==> src/rtl/uart_cmd_pkg.sv <==
// uart_cmd_pkg: op codes, response bytes and FSM states for the UART RAM command controller
package uart_cmd_pkg;
    localparam logic [3:0] OP_PING   = 4'h0;
    localparam logic [3:0] OP_WRITE  = 4'h1;
    localparam logic [3:0] OP_READ   = 4'h2;
    localparam logic [3:0] OP_STATUS = 4'h3;
    localparam logic [3:0] OP_LED    = 4'hF;
    localparam logic [7:0] ACK       = 8'h06;
    localparam logic [7:0] NAK       = 8'h15;
    localparam logic [7:0] PING_RESP = 8'hA5;
    typedef enum logic [2:0] {
        S_IDLE, S_HDR, S_WR_DATA, S_RD_ADDR, S_RD_LATCH, S_RD_SEND, S_RESP, S_TX_WAIT
    } state_t;
endpackage

==> src/rtl/uart_cmd_timer.sv <==
// uart_cmd_timer: loadable down-counter that stops at zero
module uart_cmd_timer #(
    parameter int W = 32
) (
    input  logic         clk,
    input  logic         rst,
    input  logic         load,
    input  logic [W-1:0] value,
    output logic         zero
);
    logic [W-1:0] count;
    // reload on request, otherwise count down until exhausted
    always_ff @(posedge clk or posedge rst) begin
        if (rst) count <= '0;
        else if (load) count <= value;
        else if (count != '0) count <= count - 1'b1;
    end
    assign zero = (count == '0);
endmodule

==> src/rtl/uart_ram_cmd_ctrl.sv <==
// uart_ram_cmd_ctrl: byte-command interpreter giving UART access to a bank of byte RAMs
module uart_ram_cmd_ctrl
    import uart_cmd_pkg::*;
#(
    parameter int NUM_CH      = 4,
    parameter int ADDR_W      = 10,
    parameter int LED_CYC     = 50000000,
    parameter int TIMEOUT_CYC = 5000000
) (
    input  logic                clk,
    input  logic                rst,
    input  logic [7:0]          rx_data,
    input  logic                rx_ready,
    output logic [7:0]          tx_data,
    output logic                tx_start,
    input  logic                tx_busy,
    output logic [ADDR_W-1:0]   ram_addr,
    output logic [7:0]          ram_wdata,
    output logic [NUM_CH-1:0]   ram_we,
    input  logic [NUM_CH*8-1:0] ram_rdata,
    output logic                led,
    output logic                busy
);
    localparam logic [NUM_CH-1:0] WE_ONE = NUM_CH'(1);
    state_t            state;
    logic [3:0]        op, ch;
    logic [1:0]        hdr_idx;
    logic [23:0]       hdr;
    logic [ADDR_W-1:0] addr;
    logic [ADDR_W:0]   len, cnt;
    logic [7:0]        resp, rd_byte;
    logic              rd_mode, tmo_zero, led_zero;
    logic [31:0]       hdr_full;
    logic [ADDR_W:0]   hdr_len;
    logic              ch_bad, rx_take, led_load;
    // header assembly, channel range check and timer load strobes
    always_comb begin
        hdr_full = {hdr, rx_data};
        hdr_len  = (hdr_full[ADDR_W-1:0] == '0) ? {1'b1, {ADDR_W{1'b0}}} : {1'b0, hdr_full[ADDR_W-1:0]};
        ch_bad   = {1'b0, ch} >= 5'(NUM_CH);
        rx_take  = rx_ready && (state == S_IDLE || state == S_HDR || state == S_WR_DATA);
        led_load = rx_ready && state == S_IDLE && rx_data[7:4] == OP_LED;
        rd_byte  = ram_rdata[8*int'(ch) +: 8];
    end
    uart_cmd_timer #(.W(32)) u_tmo (
        .clk(clk), .rst(rst), .load(rx_take), .value(32'(TIMEOUT_CYC)), .zero(tmo_zero)
    );
    uart_cmd_timer #(.W(32)) u_led (
        .clk(clk), .rst(rst), .load(led_load), .value(32'(LED_CYC)), .zero(led_zero)
    );
    assign led  = !led_zero;
    assign busy = (state != S_IDLE);
    // command FSM with registered TX and RAM outputs
    always_ff @(posedge clk or posedge rst) begin
        if (rst) begin
            state <= S_IDLE; op <= '0; ch <= '0; hdr_idx <= '0; hdr <= '0;
            addr <= '0; len <= '0; cnt <= '0; resp <= '0; rd_mode <= 1'b0;
            tx_data <= '0; tx_start <= 1'b0; ram_addr <= '0; ram_wdata <= '0; ram_we <= '0;
        end else begin
            tx_start <= 1'b0;
            ram_we   <= '0;
            case (state)
                S_IDLE: if (rx_ready) begin
                    op      <= rx_data[7:4];
                    ch      <= rx_data[3:0];
                    hdr_idx <= '0;
                    rd_mode <= 1'b0;
                    state   <= (rx_data[7:4] == OP_WRITE || rx_data[7:4] == OP_READ) ? S_HDR : S_RESP;
                    resp    <= rx_data[7:4] == OP_PING   ? PING_RESP :
                               rx_data[7:4] == OP_STATUS ? {4'(NUM_CH), 4'(ADDR_W)} :
                               rx_data[7:4] == OP_LED    ? ACK : NAK;
                end
                S_HDR: if (rx_ready) begin
                    hdr     <= hdr_full[23:0];
                    hdr_idx <= hdr_idx + 1'b1;
                    if (hdr_idx == 2'd3) begin
                        addr    <= hdr_full[16 +: ADDR_W];
                        len     <= hdr_len;
                        cnt     <= '0;
                        resp    <= NAK;
                        rd_mode <= !ch_bad && op == OP_READ;
                        state   <= ch_bad ? S_RESP : (op == OP_WRITE ? S_WR_DATA : S_RD_ADDR);
                    end
                end else if (tmo_zero) begin
                    resp  <= NAK;
                    state <= S_RESP;
                end
                S_WR_DATA: if (rx_ready) begin
                    ram_addr  <= addr;
                    ram_wdata <= rx_data;
                    ram_we    <= WE_ONE << ch;
                    addr      <= addr + 1'b1;
                    cnt       <= cnt + 1'b1;
                    if (cnt + 1'b1 == len) begin
                        resp  <= ACK;
                        state <= S_RESP;
                    end
                end else if (tmo_zero) begin
                    resp  <= NAK;
                    state <= S_RESP;
                end
                S_RD_ADDR: begin
                    ram_addr <= addr;
                    state    <= S_RD_LATCH;
                end
                S_RD_LATCH: state <= S_RD_SEND;
                S_RD_SEND: if (!tx_busy) begin
                    tx_data  <= rd_byte;
                    tx_start <= 1'b1;
                    addr     <= addr + 1'b1;
                    cnt      <= cnt + 1'b1;
                    state    <= S_TX_WAIT;
                end
                S_RESP: if (!tx_busy) begin
                    tx_data  <= resp;
                    tx_start <= 1'b1;
                    state    <= S_TX_WAIT;
                end
                S_TX_WAIT: state <= (rd_mode && cnt != len) ? S_RD_ADDR : S_IDLE;
                default: state <= S_IDLE;
            endcase
        end
    end
endmodule

==> config.mk <==
export PLATFORM = asap7
export DESIGN_NAME = uart_ram_cmd_ctrl
export DESIGN_NICKNAME = d
export VERILOG_FILES = /design/src/rtl/uart_cmd_pkg.sv /design/src/rtl/uart_cmd_timer.sv /design/src/rtl/uart_ram_cmd_ctrl.sv
export SDC_FILE = /design/constraint.sdc
export NUM_CORES = 1
export LEC_CHECK = 0
export BUFFER_PORTS_ARGS = -buffer_cell BUFx2_ASAP7_75t_R
export CELL_PAD_IN_SITES_DETAIL_PLACEMENT = 0
export CELL_PAD_IN_SITES_GLOBAL_PLACEMENT = 2
export CORE_MARGIN = 0.75
export CORE_UTILIZATION = 25
export CORNER = BC
export CTS_CLUSTER_DIAMETER = 50
export CTS_CLUSTER_SIZE = 20
export DETAILED_ROUTE_END_ITERATION = 6
export PLACE_DENSITY = 0.59
export SLEW_MARGIN = 40
export SYNTH_ARGS = -nofsm -noshare
export SYNTH_HDL_FRONTEND = slang
export SYNTH_HIERARCHICAL = 1
export SYNTH_MINIMUM_KEEP_SIZE = 0
export SYNTH_SLANG_ARGS = --single-unit
==> constraint.sdc <==
# times in ps, capacitances in fF
create_clock -name clk -period 258 [get_ports clk]
set_clock_uncertainty 5 [all_clocks]
set_input_delay 38.7 -clock clk [delete_from_list [all_inputs] [get_ports clk]]
set_output_delay 38.7 -clock clk [all_outputs]
set_load 0.5 [all_outputs]
==> run metrics, run 1 <==
run status finished with violations; violations in the final reports negative setup slack; Synth Instances 1004; CTS tree done; Die Footprint 668 µm²; top cells by instance count after synthesis DFFASRHQNx1_ASAP7_75t_R, INVx1_ASAP7_75t_R, OA21x2_ASAP7_75t_R; worst hold path type in -> reg; setup repair after global routing missed its margin true; cell with the biggest individual delay on the critical path DFFASRHQNx1_ASAP7_75t_R; R2R Setup Slk -1 ps; detailed placer's ending HPWL 2.41 mm; CP arrival 220 ps; library cells used by synthesis 44; ratio of total power to cell area 32800 nW/µm²; Critical Path Max Stage Delay 52 ps; wire length on M2 1.54 mm; Max FO, Critical Path 4; grt total ovfl 0; number of buffers added by the clock tree synthesis step 17; top routing layer used M5; CP cell instances AND5x2 -> AND2x2 -> AND3x4 -> NAND2x2 -> INVx6 -> INVx2 -> BUFx3; violation count after the first detailed-route iteration 215; top-level I/O count 77; Buf/Inv on CP 3; GRT Resource Usage Total 6.34%; final-report hold violation count 0; critical path class reg -> out; vias per cell 6.56; nets 1436; number of buffers inserted by port buffering 76; Ys Warns 34; root buffer selected by CTS BUFx8_ASAP7_75t_R; count of vias placed by the detailed router 10382; cell taking the most area after synthesis DFFASRHQNx1_ASAP7_75t_R; Worst Hold Path EP ram_wdata[5]$_DFFE_PP0P_; Post-route DRC 0; worst hold margin 4.35 ps; depth of the CTS H-tree 4; maximum number of pins on one net before global-route repair 73; synthesized area divided by synthesized cell count 0.147 µm²; Max Clk Rate 3790 MHz; kind of end point of the critical path output port; total wire length after detailed routing 3.40 mm; Synth top area share 42.8%; ratio of final minimum period to clock period 102%; Routed M3 length 1.64 mm; filler instances 2752; Worst Hold Path Cells 3; remaining antenna violation count after routing 0; reg-to-reg startpoint cnt[3]$_DFFE_PP0P_; clock net sink count 167; drt wl/cell 2.15 µm; number of global-route vias before repair 9665; netlist area before placement 148 µm²; Final min period 264 ps; worst-margin pin slew 156 ps; worst skew pair latency 66 ps; final setup TNS -7.50 ps; count of max-cap constraint violations 0; Die Span Y 25.8 µm; Detailed Routing Iterations Pass 1 3; number of pins exceeding their max-slew limit in the final report 0; Leak Pwr 0.0986 µW; die width 25.8 µm; most instantiated library cell after synthesis DFFASRHQNx1_ASAP7_75t_R; starting density of the core 25.4%; CTS clock-pin slew for the worst setup and hold paths 13 ps; Layout Area Growth over Synthesis 23.8%; row count 89; first-pass GRT wire length 5.28 mm; buffers from clock root to sink, at most 2; CP top delay family simple AND/OR/NAND/NOR gates; synthesis-stage register bit count 167; async set-or-reset flop fraction in the synthesized netlist 100%; critical register-to-register path endpoint resp[1]$_DFFE_PP0P_; final setup slack of the worst path -5.91 ps; biggest area contributors in the synthesized netlist DFFASRHQNx1_ASAP7_75t_R, XNOR2x2_ASAP7_75t_R, OA21x2_ASAP7_75t_R; Ant. Diodes 0; weighted congestion at the end of routability-driven global placement 0.530; final setup fails 4; flip-flop cell with the highest count after synthesis DFFASRHQNx1_ASAP7_75t_R; fraction of layout instances using a drive strength above 1 38.4%; startpoint type of the worst setup path flop; cell depth of the worst flop-to-flop path 8; hold wc startpoint rx_data[5]; Max IR drop VDD 7.20 mV; required time of the critical path 214 ps; relative slew slack 51.3%; sequential cell area fraction in the yosys report 42.8%; M4 layer wire length in the routed design 145 µm; area of the placeable core 584 µm²
[placed cells by master (no fill, tap or decap), types with 20 or more instances in the layout]
cell type and count:
AND2x2_ASAP7_75t_R 51, XNOR2x2_ASAP7_75t_R 55, BUFx3_ASAP7_75t_R 101, AO22x2_ASAP7_75t_R 20, AOI21x1_ASAP7_75t_R 26, BUFx2_ASAP7_75t_R 87, DFFASRHQNx1_ASAP7_75t_R 167, INVx1_ASAP7_75t_R 107
TIELOx1_ASAP7_75t_R 44, OR3x1_ASAP7_75t_R 29, AND3x1_ASAP7_75t_R 46, AO21x1_ASAP7_75t_R 46, OA21x2_ASAP7_75t_R 81, AND4x1_ASAP7_75t_R 37, OA211x2_ASAP7_75t_R 29, TIEHIx1_ASAP7_75t_R 187
NAND2x1_ASAP7_75t_R 75
[tightest hold or removal path, cell delays in order]
cell and delay (ps):
BUFx2_ASAP7_75t_R 10, BUFx2_ASAP7_75t_R 19, OA21x2_ASAP7_75t_R 19
[cell families after synthesis]
logic type	Yosys count	synth area share, %
XOR/XNOR	72	7.81
AND/OR/NAND/NOR	325	20.9
other	4	0.118
AO/OA/AOI/OAI	271	22.0
flip-flops	167	42.8
buffers and inverters	165	6.37
[flip-flops by register name, summed over array words and instances (netlist names)]
name         count
addr            10
ch               4
cnt             11
hdr             18
hdr_idx          2
len             11
op               4
ram_addr        10
ram_wdata        8
ram_we           4
rd_mode          1
resp             8
state            3
tx_data          8
tx_start         1
u_led/count     32
u_tmo/count     32
[timing repair]
item | 4_1_cts | 5_1_grt
setup endpoints to repair | 11 | 11
hold buffers | 9 | 3
endpoints found under the hold margin | 37 | 6
setup buffers | 10 | 7
pin swaps | 8 | 13
gates resized for setup | 7 | 1
cloned | 1 | 0
[power breakdown]
group,switching [µW],internal [µW],total [µW]
registers,351,1580,1930
logic,1300,1650,2940
clock network,488,653,1140
[layer usage]
layer  up-vias  GRT usage [%]
M7           -              0
M6           0              0
M5           0           1.57
M4          72           1.87
M3         303           12.4
M2        5964           15.2
M1        4043              -
[how the worst max path moves through the flow]
stage	from	end	slack [ps]	cells past startpoint
after detailed placement	cnt[3]$_DFFE_PP0P_	resp[5]$_DFFE_PP0P_	-3	7
after CTS	u_led/count[9]$_DFFE_PP0P_	led	-14	7
after global placement	cnt[3]$_DFFE_PP0P_	resp[1]$_DFFE_PP0P_	-0.6	7
after global routing	u_led/count[9]$_DFFE_PP0P_	led	-16	7
after floorplan	u_tmo/count[9]$_DFFE_PP0P_	resp[1]$_DFFE_PP0P_	-17	11
final	u_led/count[2]$_DFFE_PP0P_	led	-6	7
[per-stage QoR]
stage	util, %	instances	instance area, µm²	worst slack [ps]	power (µW)
6_report	31.4	1583	183	-5.91	6020
5_1_grt	31.4	1583	183	-15.5	6260
4_1_cts	31.2	1573	182	-13.7	6040
3_5_place_dp	29.6	1521	173	-2.67	4840
3_3_place_gp	29.6	1521	173	-0.595	4830
2_1_floorplan	-	1231	158	-16.7	4290
[cell type report]
type / instances / area (µm²) / share of cell area [%]
clock buffers: 18 / 5.48 / 2.99
clock inverters: 14 / 2.22 / 1.21
inverters: 111 / 5.03 / 2.74
multi-input cells: 669 / 75.7 / 41.3
flip-flops and latches: 167 / 63.3 / 34.5
well taps: 178 / 5.19 / 2.83
tie cells: 231 / 10.1 / 5.51
repair buffers: 195 / 16.2 / 8.84
No activity file was read; power rests on OpenSTA's default activity.
==> inputs of run 2 (changes only) <==
==> constraint.sdc (replaced) <==
# times in ps, capacitances in fF
create_clock -name clk -period 258 [get_ports clk]
set_clock_uncertainty 5 [all_clocks]
set_input_delay 25.8 -clock clk [delete_from_list [all_inputs] [get_ports clk]]
set_output_delay 25.8 -clock clk [all_outputs]
set_load 0.5 [all_outputs]
==> run 2 against run 1 <==
The flow still finishes with violations (negative setup slack). Clock-buffer cell count increased by 5. Clock power is 9% higher. Worst hold slack worse by 1.3 ps. Sequential power barely moved. Largest power group unchanged.
==> run metrics, run 2 (synthesized netlist as in run 1, its figures left out) <==
ratio of final minimum period to clock period 103% (was 102%); depth of the CTS H-tree 4 (unchanged); CP arrival 306 ps (was 220 ps); Final min period 266 ps (was 264 ps); grt total ovfl 0 (unchanged); weighted congestion at the end of routability-driven global placement 0.528 (was 0.530); maximum number of pins on one net before global-route repair 34 (was 73); ratio of total power to cell area 33200 nW/µm² (was 32800 nW/µm²); Layout Area Growth over Synthesis 25.2% (was 23.8%); clock net sink count 167 (unchanged); worst skew pair latency 66 ps (about the same); required time of the critical path 298 ps (was 214 ps); root buffer selected by CTS BUFx8_ASAP7_75t_R (unchanged); final setup slack of the worst path -7.91 ps (was -5.91 ps); post-route core utilization 31.7% (was 31.4%); buffers from clock root to sink, at most 2 (unchanged); violation count after the first detailed-route iteration 199 (was 215); count of vias placed by the detailed router 10558 (was 10382); area of the placeable core 584 µm² (unchanged); number of buffers added by the clock tree synthesis step 17 (unchanged); Detailed Routing Iterations Pass 1 4 (was 3); CP cell instances OR3x2 -> OR5x2 -> XOR2x1 -> OR5x1 -> OA21x2 -> NOR2x2 -> OA21x2 (was AND5x2 -> AND2x2 -> AND3x4 -> NAND2x2 -> INVx6 -> INVx2 -> BUFx3); Max FO, Critical Path 6 (was 4); wire length on M2 1.55 mm (was 1.54 mm); overall power consumption 6160 µW (was 6020 µW); remaining antenna violation count after routing 0 (unchanged); Ant. Diodes 0 (unchanged); M4 layer wire length in the routed design 163 µm (was 145 µm); violations in the final reports negative setup slack (unchanged); number of global-route vias before repair 9733 (was 9665); run status finished with violations (unchanged); vias per cell 6.59 (was 6.56); relative slew slack 61.7% (was 51.3%); count of max-cap constraint violations 0 (unchanged); most common cell after layout, fill and taps aside TIEHIx1_ASAP7_75t_R (unchanged); Max Clk Rate 3760 MHz (was 3790 MHz); GRT Resource Usage Total 6.50% (was 6.34%); commonest non-fill, non-tap cells in the layout TIEHIx1_ASAP7_75t_R, DFFASRHQNx1_ASAP7_75t_R, INVx1_ASAP7_75t_R (unchanged); filler instances 2818 (was 2752); critical path class reg -> reg (was reg -> out); CTS clock-pin slew for the worst setup and hold paths 11 ps (was 13 ps); top-level I/O count 77 (unchanged); first-pass GRT wire length 5.39 mm (was 5.28 mm); startpoint type of the worst setup path flop (unchanged); Placement Cell Area 173 µm² (about the same); total wire length after detailed routing 3.48 mm (was 3.40 mm); registers with the highest flip-flop counts u_led/count x32, u_tmo/count x32, hdr x18 (unchanged); Die Span Y 25.8 µm (unchanged); setup repair after global routing missed its margin true (unchanged); detailed placer's ending HPWL 2.42 mm (was 2.41 mm); Max IR drop VDD 6.62 mV (was 7.20 mV); die width 25.8 µm (unchanged); Die Footprint 668 µm² (unchanged); number of buffers inserted by port buffering 76 (unchanged); kind of end point of the critical path flop (was output port); starting density of the core 25.4% (unchanged); worst-margin pin slew 123 ps (was 156 ps); Top cell by count, worst path OA21x2_ASAP7_75t_R; worst hold path type in -> async (was in -> reg); cell with the biggest individual delay on the critical path DFFASRHQNx1_ASAP7_75t_R (unchanged); summed area of non-filler cells in the final layout 185 µm² (was 183 µm²); CTS tree done (unchanged); Critical Path Max Stage Delay 47 ps (was 52 ps); drt wl/cell 2.17 µm (was 2.15 µm); fraction of layout instances using a drive strength above 1 39.3% (was 38.4%); number of pins exceeding their max-slew limit in the final report 0 (unchanged); Post-route DRC 0 (unchanged); final-report hold violation count 0 (unchanged); final setup TNS -47.4 ps (was -7.50 ps); Leak Pwr 0.101 µW (was 0.0986 µW); Routed M3 length 1.70 mm (was 1.64 mm); row count 89 (unchanged); final setup fails 9 (was 4); nets 1455 (was 1436)
## run 2: worst max-delay path, delay by kind of cell (launching register included)
family,cells,cell delay (ps)
xor+xnor,1,19
compound gates,2,48
flops,1,47
simple gates,4,123
## run 2: worst paths after layout
kind                            slack (ps)                         end                    from  depth (start not counted)
worst max-delay path                    -8         resp[2]$_DFFE_PP0P_      cnt[3]$_DFFE_PP0P_                          7
worst min-delay path                     3  u_tmo/count[3]$_DFFE_PP0P_                     rst                          4
worst max register to register          -8         resp[2]$_DFFE_PP0P_      cnt[3]$_DFFE_PP0P_                          7
worst min register to register          35      tx_data[7]$_DFFE_PP0P_  tx_data[7]$_DFFE_PP0P_                          1
max in group asynchronous              152         ram_we[1]$_DFF_PP0_                     rst                          5
min in group clk                         6          len[4]$_DFFE_PP0P_              rx_data[4]                          4
## run 2: final cells by class
type	instances	area, µm²	share of cell area [%]
clock buffer	23	6.71	3.62
clock inverter	9	1.47	0.794
inverter	111	5.03	2.71
multi-input combinational	669	75.8	40.9
sequential	167	63.3	34.1
tap	178	5.19	2.80
tie	231	10.1	5.45
timing repair buffer	214	17.8	9.60
## run 2: power breakdown
group          leakage (µW)  total [µW]  switching (µW)  internal (µW)
registers            0.0193        1940             356           1580
clock network       0.00740        1240             467            774
logic                0.0743        2980            1300           1680
## run 2: metal layers
metal	vias up	track usage [%]	part of all wire, %
M6	0	0	0
M2	6096	15.5	45
M1	4081	-	-
M7	-	0	0
M3	303	12.7	49
M5	2	1.40	1.8
M4	76	2.04	4.7
## run 2: repair_timing
item,4_1_cts,5_1_grt
pin swaps,11,5
gates resized for setup,5,5
endpoints found under the setup margin,11,10
hold buffers,24,0
setup buffers,12,14
cloned,1,0
hold endpoints to repair,104,0
## run 2: per-stage QoR
| stage | hold WS, ps | instances | setup WS, ps |
|---|---|---|---|
| 6_report | 3.07 | 1602 | -7.91 |
| 5_1_grt | 2.78 | 1602 | -12.2 |
| 4_1_cts | 0.488 | 1588 | -8.97 |
| 3_5_place_dp | 35.0 | 1519 | -6.34 |
| 3_3_place_gp | 34.5 | 1519 | -5.55 |
| 2_1_floorplan | 25.7 | 1231 | -16.7 |
